### config.mk
export PLATFORM = asap7
export DESIGN_NAME = mul_div_unit
export DESIGN_NICKNAME = d
export VERILOG_FILES = /design/src/rtl/mul_div_unit.sv
export SDC_FILE = /design/constraint.sdc
export NUM_CORES = 1
export LEC_CHECK = 0
export ABC_AREA = 1
export BUFFER_PORTS_ARGS = -buffer_cell BUFx2_ASAP7_75t_R
export CORE_ASPECT_RATIO = 0.6
export CORE_MARGIN = 1.2
export CORE_UTILIZATION = 40
export CORNER = BC
export CTS_BUF_LIST = BUFx8_ASAP7_75t_R BUFx16f_ASAP7_75t_R
export CTS_CLUSTER_SIZE = 12
export DETAILED_ROUTE_END_ITERATION = 16
export PLACE_DENSITY = 0.66
export RECOVER_POWER = 25
export SLEW_MARGIN = 20
export SYNTH_ARGS = -nofsm -noshare
export SYNTH_HDL_FRONTEND = slang
export SYNTH_SLANG_ARGS = --single-unit
### constraint.sdc
# times in ps, capacitances in fF
create_clock -name clk -period 668 [get_ports clk]
set_input_delay 100.2 -clock clk [delete_from_list [all_inputs] [get_ports clk]]
set_output_delay 100.2 -clock clk [all_outputs]
set_load 1 [all_outputs]
### src/rtl/mul_div_unit.sv
// rtl/mul_div_unit.sv - iterative 32-cycle unsigned multiply / restoring divide unit
//
// Ports:
//   clk      rising-edge clock
//   rst      asynchronous active-low reset
//   start    operation request, sampled only while not busy
//   Signal   2'b00 MULTU, 2'b01 DIVU, 2'b1x reserved (ignored)
//   dataA    multiplicand / dividend
//   dataB    multiplier / divisor
//   busy     high while iterating
//   done     one-cycle completion pulse
//   hi       product[63:32] or remainder
//   lo       product[31:0] or quotient
//   divZero  last DIVU had a zero divisor; cleared by the next accepted start
module mul_div_unit #(
    parameter int WIDTH = 32
) (
    input  logic             clk,
    input  logic             rst,
    input  logic             start,
    input  logic [1:0]       Signal,
    input  logic [WIDTH-1:0] dataA,
    input  logic [WIDTH-1:0] dataB,
    output logic             busy,
    output logic             done,
    output logic [WIDTH-1:0] hi,
    output logic [WIDTH-1:0] lo,
    output logic             divZero
);

    localparam int CW = $clog2(WIDTH);

    typedef enum logic [1:0] {
        S_IDLE,
        S_MUL,
        S_DIV,
        S_DONE
    } state_t;

    state_t           r_state;
    logic [CW-1:0]    r_cnt;
    logic [WIDTH-1:0] r_opnd;   // multiplicand (MUL) or divisor (DIV)
    logic [WIDTH-1:0] r_hw;     // partial product high / partial remainder
    logic [WIDTH-1:0] r_lw;     // multiplier bits / dividend shifting into quotient

    logic             w_accept;
    logic             w_last;
    logic [WIDTH:0]   w_add;
    logic [WIDTH-1:0] w_mul_hw;
    logic [WIDTH-1:0] w_mul_lw;
    logic [WIDTH:0]   w_rem_sh;
    logic             w_qbit;
    logic [WIDTH-1:0] w_div_hw;
    logic [WIDTH-1:0] w_div_lw;
    logic [WIDTH-1:0] w_next_hw;
    logic [WIDTH-1:0] w_next_lw;

    assign w_accept = start && !Signal[1] && (r_state == S_IDLE || r_state == S_DONE);
    assign w_last   = (r_cnt == CW'(WIDTH - 1));

    always_comb begin
        // Shift-add: the low word holds the not-yet-consumed multiplier bits;
        // each step the product (with the carry of the add) shifts right by one.
        w_add = {1'b0, r_hw} + {1'b0, r_opnd};
        if (r_lw[0]) begin
            w_mul_hw = w_add[WIDTH:1];
            w_mul_lw = {w_add[0], r_lw[WIDTH-1:1]};
        end else begin
            w_mul_hw = {1'b0, r_hw[WIDTH-1:1]};
            w_mul_lw = {r_hw[0], r_lw[WIDTH-1:1]};
        end

        // Restoring division with a 33-bit trial value. When the subtract
        // succeeds the true difference is below 2^WIDTH, so a WIDTH-bit
        // subtract of the low bits gives the exact new remainder. A zero
        // divisor naturally yields all-ones quotient and remainder = dividend.
        w_rem_sh = {r_hw, r_lw[WIDTH-1]};
        w_qbit   = (w_rem_sh >= {1'b0, r_opnd});
        w_div_hw = w_qbit ? (w_rem_sh[WIDTH-1:0] - r_opnd) : w_rem_sh[WIDTH-1:0];
        w_div_lw = {r_lw[WIDTH-2:0], w_qbit};

        if (r_state == S_DIV) begin
            w_next_hw = w_div_hw;
            w_next_lw = w_div_lw;
        end else begin
            w_next_hw = w_mul_hw;
            w_next_lw = w_mul_lw;
        end
    end

    always_ff @(posedge clk or negedge rst) begin
        if (!rst) begin
            r_state <= S_IDLE;
            r_cnt   <= '0;
            r_opnd  <= '0;
            r_hw    <= '0;
            r_lw    <= '0;
            busy    <= 1'b0;
            done    <= 1'b0;
            hi      <= '0;
            lo      <= '0;
            divZero <= 1'b0;
        end else begin
            case (r_state)
                S_IDLE, S_DONE: begin
                    done <= 1'b0;
                    if (w_accept) begin
                        r_opnd  <= dataB;
                        r_hw    <= '0;
                        r_lw    <= dataA;
                        r_cnt   <= '0;
                        divZero <= 1'b0;
                        busy    <= 1'b1;
                        r_state <= Signal[0] ? S_DIV : S_MUL;
                    end else begin
                        busy    <= 1'b0;
                        r_state <= S_IDLE;
                    end
                end
                S_MUL, S_DIV: begin
                    r_hw  <= w_next_hw;
                    r_lw  <= w_next_lw;
                    r_cnt <= r_cnt + CW'(1);
                    if (w_last) begin
                        hi      <= w_next_hw;
                        lo      <= w_next_lw;
                        divZero <= (r_state == S_DIV) && (r_opnd == '0);
                        busy    <= 1'b0;
                        done    <= 1'b1;
                        r_state <= S_DONE;
                    end
                end
                default: begin
                    busy    <= 1'b0;
                    done    <= 1'b0;
                    r_state <= S_IDLE;
                end
            endcase
        end
    end

endmodule

==> results of run 1 <==
[cells by family (layout without fill, tap and decap cells)]
group	Yosys count	in the layout
adders and majority gates	3	3
buffers and inverters	426	478
and+or+nand+nor	647	647
other	1	170
AOI/OAI and AO/OA	633	633
xor gates and xnor gates	140	140
DFF	170	170
[layer usage]
layer | global-route usage, % | wire [um] | vias up | part of all wire, %
M7 | 0 | 0 | - | 0
M2 | 27.4 | 2680 | 10100 | 42
M3 | 17.0 | 2580 | 1411 | 40
M4 | 5.17 | 947 | 165 | 15
M1 | - | - | 6677 | -
M5 | 1.87 | 169 | 2 | 2.7
M6 | 0 | 1 | 0 | 0.016
[worst max-delay path: stages (launching register included)]
cell and delay [ps]:
DFFASRHQNx1 40, INVx1 13, NOR2x2 53, NOR2x2 67, AND2x2 69, INVx1 115, AO21x1 28
[metrics by stage]
| step | worst slack [ps] | hold slack [ps] |
|---|---|---|
| 2_1_floorplan | 401 | 45.8 |
| 3_3_place_gp | 239 | 47.4 |
| 3_5_place_dp | 236 | 47.6 |
| 4_1_cts | 233 | 36.1 |
| 5_1_grt | 205 | 44.2 |
| 6_report | 222 | 47.7 |
[Yosys cell counts]
master,instances,share of area (%)
AO32x1,4,0.19
OAI21x1,155,7.5
AO21x2,1,0.042
MAJx2,1,0.054
AND4x1,5,0.21
FAx1,2,0.17
NAND3x1,11,0.73
NOR2x1,261,9.5
AND2x2,31,1.1
NOR2x2,7,0.42
XNOR2x2,53,3.5
INVx2,10,0.24
NAND2x2,19,1.1
DFFASRHQNx1,170,27
OAI22x1,1,0.061
AND5x1,5,0.24
AOI21x1,235,11
OA21x2,35,1.5
BUFx2,73,2.2
INVx1,287,5.2
AO22x1,32,1.7
TIEHIx1,1,0.018
BUFx4f,7,0.34
AO21x1,167,6.1
OR3x1,2,0.073
BUFx6f,23,1.4
OR2x2,5,0.18
XOR2x2,87,5.8
NAND2x1,232,8.4
BUFx3,26,0.94
NOR3x1,4,0.27
AND3x1,58,2.1
AOI22x1,3,0.18
OR4x1,6,0.25
AND2x4,1,0.061
[path summary, 6_finish.rpt]
check                                  startpoint                     end  slack, ps  cells past startpoint
setup reg to reg           r_state[0]$_DFFE_PN0P_  r_opnd[22]$_DFFE_PN0P_        222                      6
max in group asynchronous                     rst      hi[28]$_DFFE_PN0P_        411                      2
setup / recovery           r_state[0]$_DFFE_PN0P_  r_opnd[22]$_DFFE_PN0P_        222                      6
min in group asynchronous                     rst       hi[8]$_DFFE_PN0P_         53                      1
hold reg to reg                 hi[9]$_DFFE_PN0P_       hi[9]$_DFFE_PN0P_         48                      3
hold / removal                  hi[9]$_DFFE_PN0P_       hi[9]$_DFFE_PN0P_         48                      3
[layout make-up]
cell class	count	share of cell area, %
multi-input combinational	1423	57.9
tie	170	2.84
clock inverter	13	1.04
inverter	297	5.03
timing repair buffer	149	4.49
sequential	170	24.6
tap	173	1.93
clock buffer	19	2.16
[flip-flops by register name, summed over array words and instances, names as in the netlist]
signal   cells
lo          32
busy         1
r_cnt        5
divZero      1
done         1
r_lw        32
r_hw        32
r_state      2
hi          32
r_opnd      32
[power breakdown]
group / internal [W] / leakage (nW) / switching (W)
sequential: 0.000456 / 18.2 / 0.000288
clock: 0.000260 / 6.90 / 0.000198
combinational: 0.00137 / 117 / 0.00207
==> metrics.txt, run 1 <==
Root Driver=BUFx8; Worst-path clk slew=13 ps; Core Region=590 um^2; GRT Util Overall=10.4%; CP required=715 ps; CTS resizes=0; Max-Cap Viols=0; most common cell after layout, fill and taps aside=INVx1; Mean Syn Cell Area=0.119 um^2; final worst path period share=66.7%; Synth Cell Area=241 um^2; Net count, final=2299; vias in the first global route=15900; DR vias/cell=7.61; RSZ-0062 raised after global routing=no; design area=262 um^2; placed instance count=2380; Compound-Gate Fraction of Synth Area=28.6%; kind of critical path=flip-flop to flip-flop; Num Clock Sinks=170; largest net degree at the start of global routing=81; Rows=69; actual slew at the worst max-slew pin=340 ps; min cycle time layout=446 ps; Setup Fix Bufs, Post-CTS=0; Hold Path Class=flip-flop to flip-flop; sequential area share after synthesis=26.7%; Critical Path AT=493 ps; final core utilization=44.4%; IO Port Bufs=135; share of layout cells above drive strength 1=19.4%; Hold Buf Count CTS=0; number of remaining DRC errors=0; Syn Inst Count=2020; setup_tns=0 ps; H-tree Lvls=4; leakage power total=142 nW; Iteration-0 DRC Markers=330; PwrDens=17700 nW/um^2; Worst setup EP type=flip-flop; Syn-to-layout area delta=8.70%; Worst VDD drop=0.00481 V; outcome=complete, but fails checks; failing checks=max-slew violations; post-layout power=0.00465 W; Starting Density=40.9%; DRT antenna net count=0; FF+latch count, synth=170; Routability Congestion=0.652; yosys warns=1; combinational family with the most area after synthesis=compound AO/OA/AOI/OAI gates; CTS tree=done; drt first pass iters=4; Netlist cell types=35; die area=730 um^2; DR WL/cell=2.64 um; Total Wirelength=6.37 mm; synthesized-area fraction occupied by adder cells=0.224%; Max Fclk=2240 MHz; commonest cells after routing, fill and taps aside=285 x INVx1, 259 x NOR2x1, 235 x AOI21x1; I/O pins=136; first-pass GRT wire length=9.35 mm; Die Y=21.4 um; Die X=34.1 um; top fanout value on the critical path=52; Seq. cell area=64.4 um^2; # diodes=0; XOR/XNOR Fraction of Synth Area=9.32%; slew margin rel.=-6.10%; vias=18400; CTS Buffer Depth=2; final setup violating endpoints=0; Placed Instance Area=253 um^2; multi-input gate area in the final layout=152 um^2; Max Slew Vio Count=50; CP startpoint kind=flip-flop; Hold Vio Cnt, Final=0; global route total overflow=0; worst skew pair latency=65 ps; # fillers=3016; CTS buffer count=17; final non-filler cell total=2414; DP HPWL=5.06 mm; Clock Skews=8.76 ps; post-synthesis simple-gate area fraction=24.7%
No activity file was read; power rests on OpenSTA's default activity.
==> run 2: changes to the inputs <==
- PLACE_DENSITY: 0.66 -> 0.68
- clock period: 668 -> 388 ps (I/O delays scaled with it)
==> run 2 against run 1 <==
The flow now finishes without violations. Sequential share of layout area is 0.097 points lower. Highest routed layer unchanged. Setup slack worse by 180 ps. Final cell count increased by 1.2%. Via count grew 2.2%. Register-to-register slack got worse by 180 ps. Cell area grew 0.40%. Clock power grew 68%. Clock-buffer cell count up 1. Critical path depth up 8. Wire length rose by 2.7%. Total power is 72% higher. Worst hold slack lost 41 ps.
==> metrics.txt, run 2 (synthesis results as in run 1) <==
Net Sw Frac=55.1%; Max Slew Vio Count=0; min cycle time layout=350 ps; Iteration-0 DRC Markers=350; Die Y=21.4 um; largest net degree at the start of global routing=92; Setup Fix Bufs, Post-CTS=0; design area=263 um^2; clock power share=9.6%; final setup violating endpoints=0; DP HPWL=5.23 mm; kind of critical path=flip-flop to flip-flop; Core Region=590 um^2; first-pass GRT wire length=9.63 mm; vias in the first global route=16300; most common cell after layout, fill and taps aside=INVx1; Rows=69; GR Layer Usage M2=28.6%; Num Clock Sinks=170; leakage power total=143 nW; Global Route M4 Usage=5.55%; launch point of the critical path=r_hw[19]$_DFFE_PN0P_; FF-to-FF End=r_hw[18]$_DFFE_PN0P_; CP required=439 ps; CTS Buffer Depth=2; Root Driver=BUFx8; setup_tns=0 ps; CTS buffer count=17; Critical Path End=r_hw[18]$_DFFE_PN0P_; Worst-path clk slew=17 ps; M3 usage=17.0%; die area=730 um^2; CP startpoint kind=flip-flop; # fillers=2957; share of layout cells above drive strength 1=20.4%; Critical Path AT=401 ps; commonest cells after routing, fill and taps aside=286 x INVx1, 259 x NOR2x1, 235 x AOI21x1; Total Wirelength=6.54 mm; global route total overflow=0; cell-internal power=0.00360 W; net switching power figure=0.00442 W; PwrDens=30500 nW/um^2; Max Fclk=2860 MHz; DR WL/cell=2.68 um; Worst setup EP type=flip-flop; vias=18800; drt first pass iters=4; Hold Path Class=input port to flip-flop; top fanout value on the critical path=33; CP max-delay cell=DFFASRHQNx1; actual slew at the worst max-slew pin=295 ps; DRT antenna net count=0; Placed Instance Area=255 um^2; CTS tree=done; Die X=34.1 um; gr busiest metal=M2; Hold Vio Cnt, Final=0; FF-to-FF Start=r_hw[19]$_DFFE_PN0P_; outcome=completed; R2R setup slack=38 ps; # diodes=0; Clock Skews=15.7 ps; cells on worst reg2reg path=14; combinational group share of total power=75.7%; final worst path period share=90.1%; Starting Density=40.9%; Max-Cap Viols=0; slew margin rel.=7.93%; number of remaining DRC errors=0; IO Port Bufs=135; DR vias/cell=7.68; worst skew pair latency=72 ps; Net count, final=2329; max incr delay on CP=74 ps; I/O pins=136; Syn-to-layout area delta=9.13%; critical-path cell list=XOR2x2, NOR2x1, NAND2x1, NOR2x2, NAND2x2, INVx2, NAND2x2, NAND2x2, AOI21x1, BUFx6f, NOR2x1, NOR2x1, OAI21x1, NAND2x1; sequential fraction of design power=14.7%; Worst VDD drop=0.00910 V; H-tree Lvls=4; Routability Congestion=0.675; RSZ-0062 raised after global routing=no; GRT Util Overall=10.7%
==> run 2: cell count changes in the layout (fill, tap and decap cells not counted), moves of 2 or more <==
cell          delta
BUFx3           +23
BUFx2            +7
CKINVDCx6p67     -4
BUFx6f           +3
BUFx16f          -2
INVx2            +2
==> run 2: layout make-up <==
type / count / area (um^2) / area share [%]
Clock buffer: 20 / 5.83 / 2.22
Multi-Input combinational cell: 1423 / 152 / 57.7
Timing Repair Buffer: 179 / 13.9 / 5.27
Tie cell: 170 / 7.44 / 2.83
Sequential cell: 170 / 64.4 / 24.5
Inverter: 297 / 13.2 / 5.01
Clock inverter: 12 / 1.50 / 0.571
Tap cell: 173 / 5.04 / 1.92
==> run 2: worst max-delay path, delay by kind of cell (launching register included) <==
family                    cells  cell delay [ps]
AOI/OAI and AO/OA             2               21
and+or+nand+nor               9              131
DFF                           1               74
buffers and inverters         2               41
xor gates and xnor gates      1               44
==> run 2: how the worst min path moves through the flow <==
stage                             from                endpoint  slack (ps)  depth (start not counted)
finish                       dataB[20]  r_opnd[20]$_DFFE_PN0P_           6                          3
global route                 dataB[20]  r_opnd[20]$_DFFE_PN0P_           3                          3
global placement    hi[22]$_DFFE_PN0P_      hi[22]$_DFFE_PN0P_          47                          3
detailed placement   hi[2]$_DFFE_PN0P_       hi[2]$_DFFE_PN0P_          48                          3
floorplan                          rst        busy$_DFFE_PN0P_          41                          0
CTS                          dataB[25]  r_opnd[25]$_DFFE_PN0P_         0.2                          2
==> run 2: what timing repair did <==
action / 4_1_cts / 5_1_grt
hold buffers: 4 / 2
resized for setup: 0 / 0
endpoints found under the hold margin: 4 / 2
==> run 2: power by group through the flow <==
stage	combinational [W]	clock [W]	sequential [W]
global route	0.00625	0.000798	0.00119
CTS	0.00598	0.000771	0.00117
detailed placement	0.00596	0	0.00118
global placement	0.00594	0	0.00117
floorplan	0.00568	0	0.000886
finish	0.00607	0.000768	0.00118
==> run 2: metrics by stage <==
stage	hold WS [ps]	utilization, %	setup slack [ps]	std cells	total power, W
2_1_floorplan	41.3	-	121	2189	0.00657
3_3_place_gp	47.5	43.3	64.7	2406	0.00711
3_5_place_dp	47.6	43.3	59.5	2406	0.00714
4_1_cts	0.169	44.6	47.4	2442	0.00792
5_1_grt	2.90	44.6	33.0	2444	0.00824
6_report	6.37	44.6	38.4	2444	0.00801
==> run 2: per-layer routing <==
layer | part of all wire, % | up-vias | routed length (um)
M4 | 17 | 173 | 1140
M6 | 0.35 | 0 | 23
M3 | 39 | 1568 | 2570
M1 | - | 6736 | -
M5 | 2.6 | 11 | 167
M7 | 0 | - | 0
M2 | 40 | 10300 | 2640
